`config.mk`:
```
export PLATFORM = ihp-sg13g2
export DESIGN_NAME = hazard_scoreboard
export DESIGN_NICKNAME = d
export VERILOG_FILES = /design/src/rtl/hazard_scoreboard.sv
export SDC_FILE = /design/constraint.sdc
export NUM_CORES = 1
export LEC_CHECK = 0
export BUFFER_PORTS_ARGS = -buffer_cell sg13g2_buf_2
export CORE_ASPECT_RATIO = 1.75
export CORE_UTILIZATION = 30
export CTS_CLUSTER_SIZE = 7
export DETAILED_ROUTE_END_ITERATION = 6
export GPL_ROUTABILITY_DRIVEN = 0
export HOLD_SLACK_MARGIN = 0.15
export SYNTH_ARGS = -nofsm -noshare
export SYNTH_HDL_FRONTEND = slang
export SYNTH_SLANG_ARGS = --single-unit
export TNS_END_PERCENT = 50
```
`constraint.sdc`:
```
create_clock -name clk -period 1.55 [get_ports clk]
set_input_delay 0.31 -clock clk [delete_from_list [all_inputs] [get_ports clk]]
set_output_delay 0.31 -clock clk [all_outputs]
set_load 0.01 [all_outputs]
```
`src/rtl/hazard_scoreboard.sv`:
```
// Hazard scoreboard: tracks E/M/W writers by tnew and
// derives stall plus D- and E-stage forwarding selects.
module hazard_scoreboard (
  input  logic       clk,
  input  logic       reset_n,
  input  logic       d_valid,
  input  logic [4:0] d_rs,
  input  logic [4:0] d_rt,
  input  logic [1:0] d_tuse_rs,
  input  logic [1:0] d_tuse_rt,
  input  logic       d_regwrite,
  input  logic [4:0] d_wa,
  input  logic [1:0] d_tnew,
  output logic       stall,
  output logic [1:0] fwd_rs_d,
  output logic [1:0] fwd_rt_d,
  output logic [1:0] fwd_rs_e,
  output logic [1:0] fwd_rt_e
);

  typedef struct packed {
    logic       valid;
    logic       regwrite;
    logic [4:0] wa;
    logic [1:0] tnew;
  } ent_t;

  localparam logic [1:0] SEL_RF = 2'd0;
  localparam logic [1:0] SEL_E  = 2'd1;
  localparam logic [1:0] SEL_M  = 2'd2;
  localparam logic [1:0] SEL_W  = 2'd3;
  localparam logic [1:0] TU_NONE = 2'd3;

  ent_t       e_q, m_q, w_q;
  ent_t       e_d, m_d, w_d;
  logic [4:0] e_rs_q, e_rt_q;
  logic [4:0] e_rs_d, e_rt_d;

  logic       stall_c;
  logic [1:0] frs_d_c, frt_d_c;
  logic [1:0] frs_e_c, frt_e_c;

  // register 0 is hardwired, so it can never be a hazard
  function automatic logic hit(
    input ent_t       en,
    input logic [4:0] r
  );
    return en.valid && en.regwrite &&
           (en.wa == r) && (r != 5'd0);
  endfunction

  function automatic ent_t age(input ent_t en);
    ent_t o;
    o = en;
    if (en.tnew != 2'd0)
      o.tnew = en.tnew - 2'd1;
    return o;
  endfunction

  // youngest match governs; older ones are shadowed
  function automatic logic op_stall(
    input ent_t       e,
    input ent_t       m,
    input ent_t       w,
    input logic [4:0] r,
    input logic [1:0] tuse
  );
    logic s;
    s = 1'b0;
    if (tuse != TU_NONE) begin
      if (hit(e, r))
        s = e.tnew > tuse;
      else if (hit(m, r))
        s = m.tnew > tuse;
      else if (hit(w, r))
        s = w.tnew > tuse;
    end
    return s;
  endfunction

  function automatic logic [1:0] sel_d(
    input ent_t       e,
    input ent_t       m,
    input ent_t       w,
    input logic [4:0] r
  );
    logic [1:0] s;
    s = SEL_RF;
    if (hit(e, r))
      s = (e.tnew == 2'd0) ? SEL_E : SEL_RF;
    else if (hit(m, r))
      s = (m.tnew == 2'd0) ? SEL_M : SEL_RF;
    else if (hit(w, r))
      s = (w.tnew == 2'd0) ? SEL_W : SEL_RF;
    return s;
  endfunction

  function automatic logic [1:0] sel_e(
    input ent_t       m,
    input ent_t       w,
    input logic [4:0] r
  );
    logic [1:0] s;
    s = SEL_RF;
    if (hit(m, r))
      s = (m.tnew == 2'd0) ? SEL_M : SEL_RF;
    else if (hit(w, r))
      s = (w.tnew == 2'd0) ? SEL_W : SEL_RF;
    return s;
  endfunction

  // hazard detection and forwarding selects
  always_comb begin
    stall_c = d_valid &&
      (op_stall(e_q, m_q, w_q, d_rs, d_tuse_rs) ||
       op_stall(e_q, m_q, w_q, d_rt, d_tuse_rt));
    frs_d_c = sel_d(e_q, m_q, w_q, d_rs);
    frt_d_c = sel_d(e_q, m_q, w_q, d_rt);
    frs_e_c = SEL_RF;
    frt_e_c = SEL_RF;
    if (e_q.valid) begin
      frs_e_c = sel_e(m_q, w_q, e_rs_q);
      frt_e_c = sel_e(m_q, w_q, e_rt_q);
    end
  end

  // outputs are forced quiet while reset is held
  always_comb begin
    stall    = reset_n && stall_c;
    fwd_rs_d = reset_n ? frs_d_c : SEL_RF;
    fwd_rt_d = reset_n ? frt_d_c : SEL_RF;
    fwd_rs_e = reset_n ? frs_e_c : SEL_RF;
    fwd_rt_e = reset_n ? frt_e_c : SEL_RF;
  end

  // pipeline advance: stall injects a bubble into E
  always_comb begin
    m_d    = age(e_q);
    w_d    = age(m_q);
    e_d    = '0;
    e_rs_d = 5'd0;
    e_rt_d = 5'd0;
    if (!stall_c) begin
      e_d.valid    = d_valid;
      e_d.regwrite = d_regwrite;
      e_d.wa       = d_wa;
      e_d.tnew     = d_tnew;
      e_rs_d       = d_rs;
      e_rt_d       = d_rt;
    end
  end

  // entry registers with asynchronous clear
  always_ff @(posedge clk or negedge reset_n) begin
    if (!reset_n) begin
      e_q    <= '0;
      m_q    <= '0;
      w_q    <= '0;
      e_rs_q <= 5'd0;
      e_rt_q <= 5'd0;
    end else begin
      e_q    <= e_d;
      m_q    <= m_d;
      w_q    <= w_d;
      e_rs_q <= e_rs_d;
      e_rt_q <= e_rt_d;
    end
  end

endmodule

```
==> results of run 1 <==
[worst max-delay path: stages]
cell and delay [ps]:
buf_4 70, xor2_1 110, nor4_2 180, and2_1 130, buf_1 80, o21ai_1 60, o21ai_1 160, buf_1 120
a21o_1 140, nor2_2 40, buf_2 80
[Yosys cell counts, drive strengths merged, types with 3 or more instances]
| cell type | count |
|---|---|
| and2 | 25 |
| and3 | 3 |
| dfrbpq | 37 |
| inv | 6 |
| nand2 | 6 |
| nand2b | 10 |
| nand3 | 3 |
| nand4 | 7 |
| nor2 | 7 |
| nor2b | 4 |
| nor3 | 4 |
| nor4 | 16 |
| o21ai | 7 |
| or2 | 4 |
| xnor2 | 14 |
| xor2 | 34 |
[cell families (layout without fill, tap and decap cells)]
| kind of cell | after synthesis | count (layout) | synth area share (%) |
|---|---|---|---|
| muxes | 2 | 2 | 0.971 |
| DFF | 37 | 37 | 48.5 |
| and+or+nand+nor | 94 | 94 | 25.0 |
| xor gates and xnor gates | 48 | 48 | 18.6 |
| AOI/OAI and AO/OA | 15 | 15 | 4.22 |
| buffers and inverters | 8 | 116 | 2.72 |
[layout make-up]
type	count	area [um2]
clock buffer	9	212
clock inverter	3	16.3
fill	743	6880
inverter	6	32.7
multi-input combinational	159	1950
sequential	37	1840
timing repair buffer	98	1140
[stage by stage]
step / setup WS, ps / TNS, ps / instances / hold WS, ps / instance area (um2)
finish: -250 / -2320 / 312 / 209 / 5190
global route: -311 / -3760 / 312 / 213 / 5190
CTS: -181 / -732 / 309 / 211 / 4900
detailed placement: -251 / -4950 / 285 / 204 / 4400
global placement: -243 / -4750 / 285 / 200 / 4400
floorplan: -1.09 / -1.09 / 204 / 193 / 3760
[report_power, final]
| group | switching [mW] | internal [mW] |
|---|---|---|
| Combinational | 0.109 | 0.141 |
| Clock | 0.252 | 0.431 |
| Sequential | 0.0400 | 1.33 |
| Total | 0.401 | 1.90 |
[metal layers]
metal / track usage, % / vias to the layer above
Metal1: - / 949
Metal2: 16.7 / 792
Metal5: 0 / -
Metal4: 0.0635 / 0
Metal3: 6.16 / 60
[final timing paths]
| kind | startpoint | to | cells past startpoint |
|---|---|---|---|
| worst max-delay path | d_rs[0] | stall | 11 |
| worst min-delay path | e_q[7] | m_q[7] | 0 |
| worst max register to register | m_q[2] | e_rt_q[4] | 12 |
| worst min register to register | e_q[7] | m_q[7] | 0 |
| max in group asynchronous | reset_n | e_rs_q[1] | 4 |
| min in group asynchronous | reset_n | e_q[8] | 2 |
[repair_timing]
action / in CTS / in global routing
endpoints found under the setup margin: 27 / 28
pin swaps: 17 / 26
cloned: 0 / 0
hold buffers: 0 / 0
setup buffers: 12 / 7
resized for setup: 28 / 40
[layout by cell type, fill, tap and decap left out, types with 4 or more instances in the layout]
| cell | n |
|---|---|
| or2_1 | 4 |
| nand2b_1 | 10 |
| dfrbpq_2 | 13 |
| xor2_1 | 34 |
| buf_8 | 20 |
| nor2_1 | 5 |
| nor2b_1 | 4 |
| buf_16 | 4 |
| xnor2_1 | 14 |
| buf_2 | 42 |
| nor4_1 | 5 |
| nor4_2 | 11 |
| and2_1 | 25 |
| inv_1 | 9 |
| o21ai_1 | 7 |
| nand4_1 | 7 |
| dfrbpq_1 | 24 |
| buf_1 | 38 |
| nand2_1 | 4 |
[registers in the layout, summed over array words and instances (netlist names)]
signal and count:
w_q 9, e_q 9, m_q 9, e_rt_q 5, e_rs_q 5
==> out/summary.json, run 1 <==
{
  "outcome": "finished with violations",
  "violations_in_the_final_reports": "setup timing",
  "ys_seq_elements": 37,
  "detailroute.via_count": 1801,
  "number_of_antenna_violations_at_the_first_check_in_global_routing": 0,
  "floorplan.tapcells": 0,
  "place_hpwl_mm": 6.43,
  "maxCapViolCount": 0,
  "dr.first_iter.drc_count": 133,
  "wire_per_inst_um": 26.1,
  "synth.lib_cells_used.distinct": 29,
  "arrival_ps": 1490,
  "timing.final.crit_period_ps": 1800,
  "seq_area_frac_synth_pct": 48.5,
  "crit_type": "input port to output port",
  "p_leak_nw": 465,
  "synthesis.instances": 204,
  "num-nets-final": 336,
  "clock.fmax_mhz": 556,
  "row_count": 38,
  "ir_drop_worst_vdd_uv": 6540,
  "synth_top_cells_by_area": "dfrbpq_1 48%, xor2_1 13%, and2_1 6.1%",
  "cp_data_required_time_ps": 1240,
  "maxSlewHeadroom_pct": 91.5,
  "setup_viol": 24,
  "power-per-cell-area_nw_per_um2": 444,
  "rsz0062_at_grt": "true",
  "cts_tree": "done",
  "placement.io_buffers": 33,
  "syn_nets": 229,
  "cts.sinks": 37,
  "areaGrowthSynthToFinish_pct": 38.7,
  "avg_inst_size_synth_um2": 18.3,
  "die_area_um2": 21800,
  "dieWidth_um": 119,
  "grt.overflow.total": 0,
  "max_fanout_violation_count": 0,
  "htree_levels": 3,
  "cts_buffers": 9,
  "antenna_violating_nets_post_route": 0,
  "design.core.area_um2": 12100,
  "reg2reg_slack_ps": -90,
  "holdCritPathClass": "flip-flop to flip-flop",
  "worstPathMaxFanout": 4,
  "drc": 0,
  "wl_mm": 8.13,
  "netlist_area_um2": 3740,
  "wl_metal4_um": 331,
  "worst_skew_pair.late_latency_ps": 170,
  "post-route-worst-setup-slack_ps": -250,
  "routed-wl-metal3_mm": 2.52,
  "start_util_pct": 31.0,
  "groute.usage.overall_pct": 5.44,
  "grt_start_max_net_pins": 9,
  "drt-pass1-iter-count": 4,
  "clk_pin_slew_worst_paths_ps": 30,
  "finalPower_mw": 2.30,
  "route.layer.metal2.wl_mm": 5.27,
  "post_drt_via_cell_ratio": 5.77,
  "final.period_utilization_pct": 116,
  "dieHeight_um": 183,
  "critPathLaunchType": "input port",
  "worst_clock_skew_ps": 1.87,
  "wire_length_of_the_first_global_routing_pass_mm": 12.6,
  "synth.yosys.warnings": 1,
  "ys.flop_type": "dfrbpq_1",
  "drive_gt1_share_pct": 32.1,
  "timing_max_transition_violations_final": 0,
  "ios": 34,
  "antenna_cells_inserted": 0,
  "final_hold_vio_count": 0,
  "clock_path_buffers": 2,
  "post-synth-top-area-fraction_pct": 48.5,
  "worstMarginPinSlew_ps": 212,
  "clock_tree.root_cell": "buf_8",
  "synth_top_area_cell": "dfrbpq_1",
  "routed.top_layer": "Metal4",
  "worst_setup_path_end_kind": "output port",
  "grt_pass1_vias": 1768,
  "fin_util_pct": 43.0
}
(Power assumes the default switching activity.)
==> inputs of run 2 (changes only) <==
GPL_TIMING_DRIVEN = 0   (was unset)
PLACE_DENSITY = 0.55   (was unset)
==> run 2 against run 1 <==
The run still ends with setup timing unresolved. Register-to-register slack got worse by 180 ps. Design area fell by 3.3%. Clock power is essentially flat. Sequential power about the same. Clock skew is 0.55 ps higher. First-iteration DRC count fell by 8.3%. Core utilization decreased by 1.4 points. Non-clock buffer count down 12. Flip-flop and latch count is the same. Largest cell class unchanged. Highest routed layer unchanged.
==> out/summary.json, run 2 (synthesis results as in run 1) <==
{
  "clock_tree.root_cell": "buf_8",
  "timing_max_transition_violations_final": 0,
  "number_of_antenna_violations_at_the_first_check_in_global_routing": 0,
  "dieWidth_um": 119,
  "drt-pass1-iter-count": 4,
  "route.layer.metal2.wl_mm": 5.22,
  "areaGrowthSynthToFinish_pct": 34.2,
  "placement.io_buffers": 33,
  "critical_path.reg2reg.endpoint": "e_q[8]",
  "antenna_violating_nets_post_route": 0,
  "drive_gt1_share_pct": 29.3,
  "worstMarginPinSlew_ps": 221,
  "wire_per_inst_um": 28.0,
  "worstPathMaxFanout": 6,
  "max_fanout_violation_count": 0,
  "place_hpwl_mm": 6.19,
  "wl_metal4_um": 477,
  "timing.final.crit_period_ps": 1870,
  "fin_util_pct": 41.6,
  "detailroute.via_count": 1779,
  "power-per-cell-area_nw_per_um2": 456,
  "final.period_utilization_pct": 121,
  "drc": 0,
  "reg2reg_slack_ps": -270,
  "crit_type": "input port to output port",
  "wl_mm": 8.41,
  "grt_pass1_vias": 1757,
  "die_area_um2": 21800,
  "dr.first_iter.drc_count": 122,
  "maxSlewHeadroom_pct": 91.2,
  "num-nets-final": 324,
  "start_util_pct": 31.0,
  "grt_start_max_net_pins": 9,
  "row_count": 38,
  "cts.sinks": 37,
  "htree_levels": 3,
  "layout.cells.most_common": "buf_1",
  "routed-wl-metal3_mm": 2.71,
  "worst_skew_pair.late_latency_ps": 170,
  "design.core.area_um2": 12100,
  "wire_length_of_the_first_global_routing_pass_mm": 13.0,
  "floorplan.tapcells": 0,
  "worst_setup_path_end_kind": "output port",
  "grt.overflow.total": 0,
  "post-route-worst-setup-slack_ps": -323,
  "p_leak_nw": 471,
  "maxCapViolCount": 0,
  "setup_viol": 23,
  "dieHeight_um": 183,
  "antenna_cells_inserted": 0,
  "crit_start": "d_rs[3]",
  "clock_path_buffers": 2,
  "placed_area_um2": 4120,
  "final_cell_area_um2": 5020,
  "finalPower_mw": 2.29,
  "cts_buffers": 9,
  "worstReg2RegStart": "w_q[2]",
  "worst_clock_skew_ps": 2.42,
  "critPathLaunchType": "input port",
  "top_regs": "e_q: 9 flops, m_q: 9 flops, w_q: 9 flops",
  "ir_drop_worst_vdd_uv": 3260,
  "groute.usage.overall_pct": 5.58,
  "arrival_ps": 1560,
  "layout.cells.most_common_list": "39 x buf_1, 34 x xor2_1, 31 x buf_2",
  "post_drt_via_cell_ratio": 5.93,
  "cp_data_required_time_ps": 1240,
  "final_hold_vio_count": 0,
  "outcome": "finished with violations",
  "holdCritPathClass": "flip-flop to flip-flop",
  "clock.fmax_mhz": 534,
  "clk_pin_slew_worst_paths_ps": 20,
  "cts_tree": "done",
  "violations_in_the_final_reports": "setup timing",
  "rsz0062_at_grt": "true",
  "timing.reg2reg.worst_path_depth": 17,
  "ios": 34,
  "crit_path_end": "stall"
}
[run 2: metal layers]
layer / vias up / GRT usage [%] / part of all wire, %
Metal1: 928 / - / -
Metal2: 796 / 17.1 / 62
Metal3: 55 / 6.40 / 32
Metal4: 0 / 0.0635 / 5.7
Metal5: - / 0 / 0
[run 2: worst min path at each step]
stage	from	end	slack, ps	depth (start not counted)
floorplan	e_q[7]	m_q[7]	190	0
global placement	m_q[8]	w_q[8]	200	0
detailed placement	e_q[7]	m_q[7]	210	0
CTS	m_q[7]	w_q[7]	220	0
global route	m_q[7]	w_q[7]	220	0
finish	m_q[7]	w_q[7]	210	0
[run 2: critical path, stage by stage]
cell     delay (ps)
buf_8            70
xor2_1          110
nor4_2          190
nand4_1         150
o21ai_1         130
o21ai_1         140
a21o_1          170
buf_8            90
buf_16           70
nor2_2           40
buf_2            80
[run 2: cell type report]
cell class,count,area (um2)
fill,761,7050
multi-input combinational,159,1940
sequential,37,1840
timing repair buffer,85,934
clock buffer,9,212
buffer,1,45.4
inverter,6,32.7
clock inverter,3,16.3
[run 2: through the flow]
stage / worst slack (ps) / std cells / setup TNS, ps / hold WS [ps]
after detailed placement: -639 / 245 / -10290 / 211
after CTS: -311 / 295 / -1610 / 216
after global routing: -406 / 300 / -4650 / 225
after global placement: -401 / 237 / -4610 / 204
final: -323 / 300 / -1900 / 213
after floorplan: -1.09 / 204 / -1.09 / 193
[run 2: timing repair]
action,CTS,global route
endpoints found under the setup margin,25,26
setup buffers,41,6
pin swaps,23,13
resized for setup,51,11
hold buffers,0,0
[run 2: report_power, final]
| part | total, mW | internal [mW] | switching, mW |
|---|---|---|---|
| sequential | 1.37 | 1.33 | 0.0394 |
| clock | 0.685 | 0.431 | 0.253 |
| combinational | 0.234 | 0.127 | 0.107 |
